--- src/rtl/i2s_sample_scheduler_pkg.sv ---
// Shared types and width helpers for the I2S sample scheduler and its FIFO.
// Pure declarations: no latency, no flow control.
package i2s_sample_scheduler_pkg;

  typedef enum logic [1:0] {
    ST_IDLE  = 2'd0,
    ST_PRIME = 2'd1,
    ST_RUN   = 2'd2
  } sched_state_e;

  localparam int DEF_DATA_BITS      = 24;
  localparam int DEF_FIFO_DEPTH     = 8;
  localparam int DEF_FRAME_DIV      = 256;
  localparam int DEF_FILL_TARGET    = 4;
  localparam int DEF_UNDERRUN_LIMIT = 3;

  function automatic int clog2_min1(input int v);
    return (v > 1) ? $clog2(v) : 1;
  endfunction

  // Level counts 0..depth inclusive, so it needs one bit more than the pointers.
  function automatic int level_width(input int depth);
    return $clog2(depth) + 1;
  endfunction

  function automatic int tick_width(input int div);
    return clog2_min1(div);
  endfunction

  function automatic int empty_cnt_width(input int limit);
    return clog2_min1(limit + 1);
  endfunction

endpackage

--- src/rtl/i2s_sample_fifo.sv ---
// Synchronous stereo-sample FIFO with flush; head word is presented from flop storage.
// Level updates one cycle after push/pop; a full FIFO accepts a push only alongside a pop.
module i2s_sample_fifo
  import i2s_sample_scheduler_pkg::*;
#(
  parameter int WIDTH = 2 * DEF_DATA_BITS,
  parameter int DEPTH = DEF_FIFO_DEPTH
) (
  input  logic                     clk,
  input  logic                     rst,
  input  logic                     flush,
  input  logic                     push_vld,
  input  logic [WIDTH-1:0]         push_dat,
  input  logic                     pop_vld,
  output logic [WIDTH-1:0]         head_dat,
  output logic [$clog2(DEPTH):0]   level,
  output logic                     full,
  output logic                     empty
);

  localparam int AW    = $clog2(DEPTH);
  localparam int LVL_W = level_width(DEPTH);

  logic [WIDTH-1:0] mem [DEPTH];
  logic [AW-1:0]    wr_ptr;
  logic [AW-1:0]    rd_ptr;
  logic             push_ok;
  logic             pop_ok;

  assign empty    = (level == '0);
  assign full     = (level == LVL_W'(DEPTH));
  assign pop_ok   = pop_vld && !empty && !flush;
  assign push_ok  = push_vld && !flush && (!full || pop_ok);
  assign head_dat = mem[rd_ptr];

  always_ff @(posedge clk) begin
    if (push_ok) begin
      mem[wr_ptr] <= push_dat;
    end
  end

  always_ff @(posedge clk or posedge rst) begin
    if (rst) begin
      wr_ptr <= '0;
      rd_ptr <= '0;
      level  <= '0;
    end else if (flush) begin
      wr_ptr <= '0;
      rd_ptr <= '0;
      level  <= '0;
    end else begin
      if (push_ok) wr_ptr <= wr_ptr + AW'(1);
      if (pop_ok)  rd_ptr <= rd_ptr + AW'(1);
      case ({push_ok, pop_ok})
        2'b10:   level <= level + LVL_W'(1);
        2'b01:   level <= level - LVL_W'(1);
        default: level <= level;
      endcase
    end
  end

endmodule

--- src/rtl/i2s_sample_scheduler.sv ---
// Paces buffered stereo samples into the I2S transmitter, one strobe per frame period.
// Output registered on the tick edge; source is never stalled -- overflow drops and flags overrun.
module i2s_sample_scheduler
  import i2s_sample_scheduler_pkg::*;
#(
  parameter int I2S_DATA_BITS      = DEF_DATA_BITS,
  parameter int FIFO_DEPTH         = DEF_FIFO_DEPTH,
  parameter int MCLK_FRAME_DIVIDER = DEF_FRAME_DIV,
  parameter int FILL_TARGET        = DEF_FILL_TARGET,
  parameter int UNDERRUN_LIMIT     = DEF_UNDERRUN_LIMIT
) (
  input  logic                          AMCLK_i,
  input  logic                          reset,
  input  logic                          enable_i,
  input  logic                          clr_status_i,
  input  logic [I2S_DATA_BITS-1:0]      SRC_LEFT_i,
  input  logic [I2S_DATA_BITS-1:0]      SRC_RIGHT_i,
  input  logic                          SRC_VALID_i,
  output logic [I2S_DATA_BITS-1:0]      APSDATA_LEFT_o,
  output logic [I2S_DATA_BITS-1:0]      APSDATA_RIGHT_o,
  output logic                          APDATA_VALID_o,
  output logic [$clog2(FIFO_DEPTH):0]   fifo_level_o,
  output logic                          running_o,
  output logic                          underrun_o,
  output logic                          overrun_o
);

  localparam int DW     = 2 * I2S_DATA_BITS;
  localparam int LVL_W  = level_width(FIFO_DEPTH);
  localparam int TICK_W = tick_width(MCLK_FRAME_DIVIDER);
  localparam int EC_W   = empty_cnt_width(UNDERRUN_LIMIT);

  localparam logic [TICK_W-1:0] TICK_LAST = TICK_W'(MCLK_FRAME_DIVIDER - 1);
  localparam logic [LVL_W-1:0]  FILL_LVL  = LVL_W'(FILL_TARGET);
  localparam logic [EC_W-1:0]   EC_LAST   = EC_W'(UNDERRUN_LIMIT - 1);

  sched_state_e      state_q;
  sched_state_e      state_d;
  logic [TICK_W-1:0] tick_cnt_q;
  logic [EC_W-1:0]   empty_cnt_q;

  logic              active;
  logic              tick;
  logic              push_vld;
  logic              pop_vld;
  logic              run_tick;
  logic              mute_vld;
  logic              underrun_set;
  logic              overrun_set;
  logic              fifo_full;
  logic              fifo_empty;
  logic [LVL_W-1:0]  fifo_level;
  logic [DW-1:0]     push_dat;
  logic [DW-1:0]     head_dat;

  // Dropping enable takes effect combinationally so the same edge flushes and idles.
  assign active       = enable_i && (state_q != ST_IDLE);
  assign tick         = active && (tick_cnt_q == TICK_LAST);
  assign push_vld     = active && SRC_VALID_i;
  assign push_dat     = {SRC_LEFT_i, SRC_RIGHT_i};
  assign underrun_set = run_tick && fifo_empty;
  assign overrun_set  = push_vld && fifo_full && !pop_vld;
  assign fifo_level_o = fifo_level;

  i2s_sample_fifo #(
    .WIDTH (DW),
    .DEPTH (FIFO_DEPTH)
  ) u_fifo (
    .clk      (AMCLK_i),
    .rst      (reset),
    .flush    (!active),
    .push_vld (push_vld),
    .push_dat (push_dat),
    .pop_vld  (pop_vld),
    .head_dat (head_dat),
    .level    (fifo_level),
    .full     (fifo_full),
    .empty    (fifo_empty)
  );

  always_ff @(posedge AMCLK_i or posedge reset) begin
    if (reset) state_q <= ST_IDLE;
    else       state_q <= state_d;
  end

  always_comb begin
    state_d = state_q;
    if (!enable_i) begin
      state_d = ST_IDLE;
    end else begin
      case (state_q)
        ST_IDLE:  state_d = ST_PRIME;
        ST_PRIME: if (tick && (fifo_level >= FILL_LVL)) state_d = ST_RUN;
        ST_RUN:   if (mute_vld) state_d = ST_PRIME;
        default:  state_d = ST_IDLE;
      endcase
    end
  end

  always_comb begin
    running_o = (state_q == ST_RUN);
    run_tick  = tick && (state_q == ST_RUN);
    pop_vld   = run_tick && !fifo_empty;
    mute_vld  = run_tick && fifo_empty && (empty_cnt_q == EC_LAST);
  end

  always_ff @(posedge AMCLK_i or posedge reset) begin
    if (reset) begin
      tick_cnt_q  <= '0;
      empty_cnt_q <= '0;
    end else if (!active) begin
      tick_cnt_q  <= '0;
      empty_cnt_q <= '0;
    end else begin
      tick_cnt_q <= tick ? '0 : tick_cnt_q + TICK_W'(1);
      if (run_tick) begin
        if (!fifo_empty || mute_vld) empty_cnt_q <= '0;
        else                         empty_cnt_q <= empty_cnt_q + EC_W'(1);
      end
    end
  end

  // An empty tick short of the limit leaves the data registers alone, repeating the last sample.
  always_ff @(posedge AMCLK_i or posedge reset) begin
    if (reset) begin
      APDATA_VALID_o  <= 1'b0;
      APSDATA_LEFT_o  <= '0;
      APSDATA_RIGHT_o <= '0;
    end else if (!active) begin
      APDATA_VALID_o  <= 1'b0;
      APSDATA_LEFT_o  <= '0;
      APSDATA_RIGHT_o <= '0;
    end else begin
      APDATA_VALID_o <= run_tick;
      if (pop_vld) begin
        {APSDATA_LEFT_o, APSDATA_RIGHT_o} <= head_dat;
      end else if (mute_vld) begin
        APSDATA_LEFT_o  <= '0;
        APSDATA_RIGHT_o <= '0;
      end
    end
  end

  always_ff @(posedge AMCLK_i or posedge reset) begin
    if (reset) begin
      underrun_o <= 1'b0;
      overrun_o  <= 1'b0;
    end else begin
      underrun_o <= underrun_set || (underrun_o && !clr_status_i);
      overrun_o  <= overrun_set  || (overrun_o  && !clr_status_i);
    end
  end

endmodule

--- config.mk ---
export PLATFORM = ihp-sg13g2
export DESIGN_NAME = i2s_sample_scheduler
export DESIGN_NICKNAME = d
export VERILOG_FILES = /design/src/rtl/i2s_sample_scheduler_pkg.sv /design/src/rtl/i2s_sample_fifo.sv /design/src/rtl/i2s_sample_scheduler.sv
export SDC_FILE = /design/constraint.sdc
export NUM_CORES = 1
export LEC_CHECK = 0
export BUFFER_PORTS_ARGS = -buffer_cell sg13g2_buf_2
export CAP_MARGIN = 20
export CORE_UTILIZATION = 25
export CTS_BUF_LIST = sg13g2_buf_2 sg13g2_buf_4 sg13g2_buf_8
export CTS_CLUSTER_SIZE = 5
export DETAILED_ROUTE_END_ITERATION = 12
export GPL_TIMING_DRIVEN = 1
export SYNTH_ARGS = -nofsm -noshare
export SYNTH_HDL_FRONTEND = slang
export SYNTH_SLANG_ARGS = --single-unit
--- constraint.sdc ---
create_clock -name AMCLK_i -period 1.93 [get_ports AMCLK_i]
set_input_delay 0.386 -clock AMCLK_i [delete_from_list [all_inputs] [get_ports AMCLK_i]]
set_output_delay 0.386 -clock AMCLK_i [all_outputs]
set_load 0.05 [all_outputs]
==> results.md, run 1 <==
- Outcome: finished, violations left
- Failing checks: max-fanout violations
- Setup Buffers After CTS: 0
- Total grt overflow: 0
- Mean post-synth cell area: roughly 27 µm²
- LEAKAGE: 7040 nW
- Crit path depth: 10
- R2R Path End: u_fifo.mem[7][4]
- Rows: 103
- Hold Path Sink: overrun_o
- Simple-gate share of the synthesized area: 4.61%
- Final Core Density: 29.0%
- Power density cells: 488 mW/mm²
- Hold path start: clr_status_i
- Final-stage net count: 2099
- Die Wd: 428 µm
- Initial antenna violation count: 2
- Kind of launch point of the worst setup path: flop
- RePlAce Congestion: ~0.47
- Clk_skew: approximately 0.026 ns
- First-pass GRT wire length: 109000 µm
- Placed Cells: 1932
- Drt drc: 0
- Vias: 12300
- Setup TNS: 0 ns
- Most Used Layer, Global Route: Metal2
- Worst-Skew Late Latency: ~0.39 ns
- Peak VDD IR: 7890 µV
- #FFs+latches synth: ~460
- Fmax: 0.548 GHz
- Hold Path Class: input pin to flop
- Metal4 Routed Length: around 850 µm
- Final hold viol count: 0
- CTS sink cnt: 457
- Crit-path cells: nand2b_2 -> inv_2 -> nand4_1 -> o21ai_1 -> buf_2 -> buf_2 -> nand4_1 -> buf_4 -> buf_1 -> mux2_1
- Share of layout cells above drive strength 1: 14.9%
- Ys Warns: 1
- Vias in the first global route: 13800
- Drt initial violations: between 400 and 500
- # diodes: 0
- DRT Wirelength: 74100 µm
- Clock Tree Buf Depth: 3
- Hold_ws: 0.165 ns
- Dpl hpwl: 56700 µm
- Pin count of the biggest net entering global routing: 17
- Routed Metal2 length: 38800 µm
- Critical Path End Type: flop
- CP required: roughly 2.2 ns
- Metal3 Wirelength: 34400 µm
- Slew @ Worst Pin: 0.374 ns
- Netlist cell types: 36
- Critical path buffers and inverters: 5
- Core area: 0.153 mm²
- CTS clock-pin slew for the worst setup and hold paths: roughly 0.030 ns
- Slew HR: between 80 and 90%
- Finished Cell Area: 0.0443 mm²
- Largest family of logic cells by synthesized area: multiplexers
- Synthesized area: 0.0386 mm²
- CTS Hold Bufs: 0
- Period Utilization, post-route: 94.6%
- Post-DR vias/cell: 5.98
- Antenna Nets Post-Route: 0
- Reg2reg start: state_q[0]
- RSZ-0062 raised after global routing: no
- Max-fanout violation count: 1
- I/O Pins: 109
- Area after DPL: 0.0416 mm²
- Crit path DAT: ~2.1 ns
- Slowest CP cell: buf_1
- H-tree depth: 4
- CTS Buf Count: 109
- Hold Path Depth: 2
- 1st-pass router iterations: 4
- Wire per inst: 36.1 µm
- CTS tree: done
- Worst R2R Setup Slack: 0.10 ns
- Multiplexer share of the synthesized area: 27.7%
- XOR/XNOR Fraction of Synth Area: less than 1%
- Post-layout min period: between 1.5 and 2 ns
- Root buffer selected by CTS: buf_8
- CP max stage delay: 0.21 ns
- Post-Syn Instances: 1442
- Starting Density: 25.3%
- Post-synthesis compound-gate area fraction: 2.79%
- Finish-stage setup viols: 0
- Metal2 usage: about an eighth
- Crit-path max FO: 8
- Total Routing Usage GR: 5.23%
- Fin cells: 2050
- CP Class: flop to flop
- R2R depth: 10
- Post-cts sizing count: 0
- Port-buffer cells: 108
- Die height: 428 µm
- Metal3 Track Usage GR: 8.96%
- Tapcell Cnt: 0
- Max-capacitance violation count: 0
- Area Overhead vs Synth: 14.7%
- CP delay by family, top: buffers and inverters
- Sequential area share after synthesis: 58.0%
- Grt Metal4 use: less than 1%
- Max-slew violation count: 0
- DIE AREA: between 0.15 and 0.2 mm²
## where the power goes
group	internal (mW)	switching [mW]
combinational	0.539	0.467
clock	4.28	2.71
sequential	13.4	0.165
## cells in the final DEF, fill, tap and decap left out, types with 7 or more instances in the layout
master and count:
nand2_1 17, o21ai_1 58, nand4_1 15, inv_1 9, buf_4 30, xor2_1 7
nor2_1 17, dfrbpq_1 457, tiehi 384, buf_8 121, buf_1 96, nor2b_1 52
mux4_1 96, nand3_1 60, buf_2 148, mux2_1 387, a21oi_1 58
## stage by stage
step,power (mW),setup slack [ns]
finish,21.6,0.104
detailed placement,14.7,-0.0193
floorplan,14.4,0.0650
CTS,21.7,0.0327
global route,22.2,0.0278
global placement,14.7,0.0346
## flip-flops by register name, indices dropped and copies added, names as in the netlist
name / flops
u_fifo.mem: 384
APSDATA_LEFT_o: 24
APSDATA_RIGHT_o: 24
tick_cnt_q: 8
u_fifo.level: 4
u_fifo.rd_ptr: 3
u_fifo.wr_ptr: 3
empty_cnt_q: 2
state_q: 2
APDATA_VALID_o: 1
overrun_o: 1
underrun_o: 1
## layer usage
layer	up-vias	share of wire (%)
Metal1	6513	-
Metal4	8	1.1
Metal3	155	46
Metal5	-	0.12
Metal2	5586	52
## cell usage after synthesis
master | instances | area [µm²]
buf_8 | 2 | 47.2
nand4_1 | 15 | 163
buf_1 | 95 | 689
a21oi_1 | 58 | 526
nor2_2 | 2 | 21.8
nor2b_1 | 52 | 472
xnor2_1 | 4 | 58.1
nor2_1 | 17 | 123
tiehi | 1 | 7.26
nand3b_1 | 2 | 25.4
dfrbpq_1 | 457 | 22400
nor4_2 | 1 | 21.8
buf_4 | 29 | 421
and3_1 | 1 | 12.7
nand2b_1 | 4 | 36.3
nand2_1 | 17 | 123
a221oi_1 | 1 | 14.5
and2_1 | 6 | 54.4
o21ai_1 | 58 | 526
buf_16 | 24 | 1090
nor3_1 | 1 | 9.07
or2_1 | 1 | 9.07
mux2_1 | 387 | 7020
or3_1 | 2 | 25.4
nand2b_2 | 1 | 14.5
xor2_1 | 7 | 102
nand3_1 | 60 | 544
buf_2 | 22 | 200
inv_2 | 1 | 7.26
mux4_1 | 96 | 3660
inv_1 | 8 | 43.5
and4_1 | 3 | 43.5
nor3_2 | 1 | 16.3
or4_1 | 2 | 29.0
a22oi_1 | 1 | 10.8
nor4_1 | 3 | 32.7
## worst max-delay path by stage
| stage | slack (ns) | end | from |
|---|---|---|---|
| global route | 0.03 | u_fifo.mem[7][5] | state_q[0] |
| detailed placement | -0.02 | u_fifo.mem[3][7] | enable_i |
| floorplan | 0.07 | APDATA_VALID_o | reset |
| CTS | 0.03 | u_fifo.mem[3][7] | state_q[0] |
| global placement | 0.03 | u_fifo.mem[3][3] | enable_i |
| finish | 0.10 | u_fifo.mem[7][4] | state_q[0] |
## layout make-up
| cell class | instances | area, µm² |
|---|---|---|
| clock buffer | 113 | 2670 |
| inverter | 9 | 50.8 |
| tie | 384 | 2790 |
| multi-input combinational | 803 | 13700 |
| fill | 9825 | 108000 |
| clock inverter | 2 | 12.7 |
| sequential | 457 | 22400 |
| timing repair buffer | 282 | 2660 |
## logic make-up after synthesis
family / count (synthesis)
compound gates: 118
other cells: 1
simple gates: 191
mux: 483
xor+xnor: 11
buf+inv: 181
flops: 457
(Power assumes the default switching activity.)
==> run 2: changes to the inputs <==
--- a/config.mk
+++ b/config.mk
@@ -12,6 +12,7 @@
 export CTS_CLUSTER_SIZE = 5
 export DETAILED_ROUTE_END_ITERATION = 12
 export GPL_TIMING_DRIVEN = 1
+export MAX_ROUTING_LAYER = Metal4
 export SYNTH_ARGS = -nofsm -noshare
 export SYNTH_HDL_FRONTEND = slang
 export SYNTH_SLANG_ARGS = --single-unit
==> results.md, run 2 (synthesis results as in run 1) <==
- Max-capacitance violation count: 0
- RePlAce Congestion: a little under 0.6
- Psw: 3.35 mW
- Hold Path Sink: overrun_o
- CTS clock-pin slew for the worst setup and hold paths: 0.03 ns
- First-pass GRT wire length: ~110000 µm
- Drt initial violations: 493
- Total grt overflow: 0
- Crit-path max FO: 8
- Post-DR vias/cell: 5.95
- Internal power: 18.3 mW
- Commonest non-fill, non-tap cell in the layout: dfrbpq_1
- CP required: approximately 2.2 ns
- Peak VDD IR: 7980 µV
- 1st-pass router iterations: 4
- Pwr Total: 21.6 mW
- Area after DPL: 0.0416 mm²
- Starting Density: about a quarter
- Initial antenna violation count: 2
- CP Class: flop to flop
- Rows: between 100 and 150
- Dpl hpwl: approximately 57000 µm
- Fmax: 0.551 GHz
- Vias in the first global route: 13900
- Kind of launch point of the worst setup path: flop
- DIE AREA: between 0.15 and 0.2 mm²
- Most frequent cells in the layout: dfrbpq_1 (457), mux2_1 (387), tiehi (384)
- I/O Pins: 109
- DRT Wirelength: 74100 µm
- Filler Cell Count: 9827
- CP max stage delay: 0.20 ns
- Crit-path cells: nand2b_2 -> inv_2 -> nand4_1 -> o21ai_1 -> buf_2 -> buf_2 -> nand4_1 -> buf_4 -> buf_1 -> mux2_1
- Pin count of the biggest net entering global routing: 17
- Failing checks: max-fanout violations
- Crit path launch: state_q[0]
- Area Overhead vs Synth: 14.7%
- Placed Cells: 1932
- Max-fanout violation count: 1
- Crit path DAT: 2.06 ns
- Power density cells: 488 mW/mm²
- Switching Share: 15.5%
- Hold Path Class: input pin to flop
- Max FFs per register: 384
- Max-slew violation count: 0
- Wire per inst: about 36 µm
- CP delay by family, top: buffers and inverters
- Post-layout min period: 1.82 ns
- Hold Path Depth: 2
- Port-buffer cells: 108
- Slew @ Worst Pin: 0.370 ns
- Slew HR: 85.2%
- LEAKAGE: 7040 nW
- Slowest CP cell: dfrbpq_1
- Clock Tree Buf Depth: 3
- Final-stage net count: between 2000 and 2500
- Tapcell Cnt: 0
- Drt drc: 0
- Worst R2R Setup Slack: 0.11 ns
- Biggest regs: u_fifo.mem x384, APSDATA_LEFT_o x24, APSDATA_RIGHT_o x24
- Finished Cell Area: 0.0443 mm²
- Hold path start: clr_status_i
- Finish-stage setup viols: 0
- Fin cells: 2052
- Clock Power Share: 32.4%
- Share of layout cells above drive strength 1: 14.9%
- Post-cts sizing count: 0
- Critical Path End Type: flop
- CTS Buf Count: 109
- Total Routing Usage GR: between 7 and 8%
- Root buffer selected by CTS: buf_8
- Worst-Skew Late Latency: between 0.3 and 0.4 ns
- CTS sink cnt: around 460
- Core area: 0.153 mm²
- CTS tree: done
- Critical path buffers and inverters: 5
- Part of the power in combinational logic: 4.6%
- Die height: about 430 µm
- Period Utilization, post-route: 94.1%
- Final hold viol count: 0
- Most flop-heavy register: u_fifo.mem
- Die Wd: between 400 and 500 µm
- Reg2reg start: state_q[0]
- Clk_skew: 0.0249 ns
- Sequential share of power: 62.9%
- Outcome: finished, violations left
- Vias: roughly 12000
- Antenna Nets Post-Route: 0
- R2R Path End: u_fifo.mem[7][4]
- RSZ-0062 raised after global routing: no
- R2R depth: 10
- H-tree depth: 4
run 2: cell types whose count changed in the layout (fill, tap and decap cells not counted), sizes merged:
cell       change
antennanp      +2
run 2: worst max path at each step:
| stage | endpoint | slack (ns) | cells past startpoint |
|---|---|---|---|
| after floorplan | APDATA_VALID_o | 0.07 | 1 |
| after global routing | u_fifo.mem[7][5] | 0.02 | 10 |
| after detailed placement | u_fifo.mem[3][7] | -0.02 | 8 |
| after CTS | u_fifo.mem[3][7] | 0.03 | 9 |
| after global placement | u_fifo.mem[3][3] | 0.03 | 8 |
| final | u_fifo.mem[7][4] | 0.11 | 10 |
run 2: final cells by class:
class | count | area, µm² | share of cell area, %
clock buffer | 113 | 2670 | 6.02
timing repair buffer | 282 | 2660 | 6.02
antenna | 2 | 10.9 | 0.0246
inverter | 9 | 50.8 | 0.115
multi-input combinational | 803 | 13700 | 30.9
tie | 384 | 2790 | 6.29
clock inverter | 2 | 12.7 | 0.0287
sequential | 457 | 22400 | 50.6
run 2: through the flow:
stage	hold slack (ns)	setup TNS, ns	utilization (%)	worst slack (ns)
floorplan	0.288	0	-	0.0650
global placement	0.276	0	27.2	0.0346
detailed placement	0.281	-0.0327	27.2	-0.0193
CTS	0.103	0	29.0	0.0327
global route	0.0958	0	29.0	0.0216
finish	0.165	0	29.0	0.114
run 2: metal layers:
metal | wire length [µm] | GRT usage (%) | part of all wire (%)
Metal3 | 34500 | 8.96 | 46
Metal4 | 956 | 0.0501 | 1.3
Metal2 | 38700 | 12.1 | 52
Metal5 | 0 | - | 0
run 2: worst reg2reg max path: stages, from the launching register on:
cell	delay (ns)
dfrbpq_1	0.20
nand2b_2	0.14
inv_2	0.07
nand4_1	0.16
o21ai_1	0.13
buf_2	0.12
buf_2	0.12
nand4_1	0.20
buf_4	0.17
buf_1	0.20
mux2_1	0.18
run 2: repair_timing:
action                     in CTS  in global routing
setup buffers                   0                  3
hold buffers                    0                  0
setup endpoints to repair       0                 78
run 2: power by group through the flow:
stage          combinational (mW)  sequential, mW  clock (mW)
2_1_floorplan               0.784            13.6           0
3_3_place_gp                0.974            13.7           0
3_5_place_dp                0.997            13.7           0
4_1_cts                      1.00            13.6        7.08
5_1_grt                      1.11            13.6        7.47
6_report                     1.00            13.6        7.01
==> run 3: changes to the inputs <==
--- a/config.mk
+++ b/config.mk
@@ -7,12 +7,13 @@
 export LEC_CHECK = 0
 export BUFFER_PORTS_ARGS = -buffer_cell sg13g2_buf_2
 export CAP_MARGIN = 20
-export CORE_UTILIZATION = 25
+export CORE_UTILIZATION = 47
 export CTS_BUF_LIST = sg13g2_buf_2 sg13g2_buf_4 sg13g2_buf_8
 export CTS_CLUSTER_SIZE = 5
 export DETAILED_ROUTE_END_ITERATION = 12
 export GPL_TIMING_DRIVEN = 1
 export MAX_ROUTING_LAYER = Metal4
+export PLACE_DENSITY = 0.69
 export SYNTH_ARGS = -nofsm -noshare
 export SYNTH_HDL_FRONTEND = slang
 export SYNTH_SLANG_ARGS = --single-unit
==> results.md, run 3 (synthesis results as in run 1) <==
- Outcome: finished, violations left
- Failing checks: max-fanout violations
- Initial antenna violation count: 0
- Vias: 12200
- Die height: 322 µm
- Peak VDD IR: 6260 µV
- Antenna Nets Post-Route: 0
- Final Core Density: 54.5%
- Pin count of the biggest net entering global routing: 17
- RePlAce Congestion: 0.584
- Metal3 Track Usage GR: 13.7%
- Tapcell Cnt: 0
- DIE AREA: around 0.10 mm²
- CTS clock-pin slew for the worst setup and hold paths: 0.03 ns
- Final-stage net count: 2104
- Clk_skew: 0.0155 ns
- 1st-pass router iterations: 4
- Drt drc: 0
- Port-buffer cells: 108
- Power density cells: 487 mW/mm²
- Metal4 Routed Length: 451 µm
- Crit-path max FO: 8
- Most frequent cells in the layout: dfrbpq_1 (457), mux2_1 (387), tiehi (384)
- LEAKAGE: approximately 2600 nW
- Filler Cell Count: between 4000 and 5000
- Fmax: 0.567 GHz
- CTS Buf Count: 109
- Reg2reg start: tick_cnt_q[0]
- Area Overhead vs Synth: 14.6%
- Slew @ Worst Pin: between 0.3 and 0.4 ns
- R2R depth: 8
- Crit path launch: tick_cnt_q[0]
- Total grt overflow: 0
- Worst-Skew Late Latency: 0.35 ns
- Hold Path Class: input pin to flop
- Post-DR vias/cell: 5.93
- Pwr Total: roughly 22 mW
- Period Utilization, post-route: between 90% and 100%
- First-pass GRT wire length: about 100000 µm
- Final hold viol count: 0
- H-tree depth: 4
- Finish-stage setup viols: 0
- Most flop-heavy register: u_fifo.mem
- Kind of launch point of the worst setup path: flop
- Metal2 usage: 19.7%
- Crit path DAT: just under 2 ns
- Fin cells: 2054
- Rows: 75
- Clock Tree Buf Depth: 3
- CTS sink cnt: 457
- Max-slew violation count: 0
- Post-layout min period: 1.76 ns
- Root buffer selected by CTS: buf_8
- Drt initial violations: 501
- Starting Density: 47.6%
- CTS Hold Bufs: 0
- Grt Metal4 use: 0%
- Metal3 Wirelength: 29600 µm
- Placed Cells: 1939
- Commonest non-fill, non-tap cell in the layout: dfrbpq_1
- Slew HR: 85.3%
- Crit path capture: u_fifo.mem[0][7]
- CTS tree: done
- Most Used Layer, Global Route: Metal2
- Vias in the first global route: between 10000 and 15000
- R2R Path End: u_fifo.mem[0][7]
- CP Class: flop to flop
- Core area: 0.0811 mm²
- I/O Pins: 109
- Dpl hpwl: 48300 µm
- Total Routing Usage GR: 11.3%
- Wire per inst: 31.5 µm
- Max-capacitance violation count: 0
- Biggest regs: u_fifo.mem x384, APSDATA_LEFT_o x24, APSDATA_RIGHT_o x24
- Worst R2R Setup Slack: 0.17 ns
- # diodes: 0
- Routed Metal2 length: 34600 µm
- Max-fanout violation count: 1
- DRT Wirelength: 64600 µm
- Max FFs per register: 384
- Die Wd: 322 µm
- CP required: 2.15 ns
- RSZ-0062 raised after global routing: no
- Share of layout cells above drive strength 1: 14.4%
- Critical Path End Type: flop
-- run 3: cell count changes in the layout (fill, tap and decap cells not counted) --
cell	delta
inv_2	-1
antennanp	-2
buf_8	+2
inv_1	-1
buf_4	-17
buf_2	+5
buf_1	+16
-- run 3: metal layers --
metal,vias to the layer above,share of wire (%)
Metal1,6530,-
Metal2,5563,54
Metal3,96,46
Metal4,0,0.70
Metal5,-,0
-- run 3: worst max-delay path, stage by stage (launching register included) --
cell and delay (ns):
dfrbpq_1 0.23, and4_1 0.21, nand2_1 0.10, o21ai_1 0.20, buf_2 0.18, nand4_1 0.15, buf_2 0.20, buf_2 0.19
mux2_1 0.17
-- run 3: area by class of cell --
type	instances	area (µm²)	area share, %
clock buffer	114	2690	6.08
inverter	9	50.8	0.115
multi-input combinational	803	13700	31.0
sequential	457	22400	50.6
tie	384	2790	6.30
timing repair buffer	287	2600	5.89
-- run 3: worst min-delay path by stage --
stage / startpoint / end / slack [ns] / depth (start not counted)
after global routing: clr_status_i / overrun_o / 0.15 / 2
final: clr_status_i / overrun_o / 0.19 / 2
after global placement: APSDATA_RIGHT_o[19] / APSDATA_RIGHT_o[19] / 0.28 / 2
after CTS: clr_status_i / overrun_o / 0.15 / 2
after detailed placement: APSDATA_RIGHT_o[4] / APSDATA_RIGHT_o[4] / 0.28 / 2
after floorplan: empty_cnt_q[0] / empty_cnt_q[0] / 0.29 / 2
-- run 3: repair_timing --
| item | 4_1_cts | 5_1_grt |
|---|---|---|
| resized for setup | 0 | 1 |
| setup buffers | 0 | 1 |
| setup endpoints to repair | 0 | 40 |
-- run 3: through the flow --
step | hold WS [ns] | setup TNS [ns] | setup WS, ns | area (µm²)
finish | 0.192 | 0 | 0.167 | 44200
global route | 0.152 | 0 | 0.0318 | 44200
CTS | 0.154 | 0 | 0.0899 | 44200
detailed placement | 0.281 | -0.00271 | -0.00271 | 41500
global placement | 0.276 | 0 | 0.0341 | 41500
floorplan | 0.288 | 0 | 0.0650 | 41400
-- run 3: report_power, final --
part / switching (mW) / total (mW) / internal (mW)
registers: 0.165 / 13.6 / 13.4
logic: 0.442 / 0.981 / 0.538
clock network: 2.64 / 6.95 / 4.31
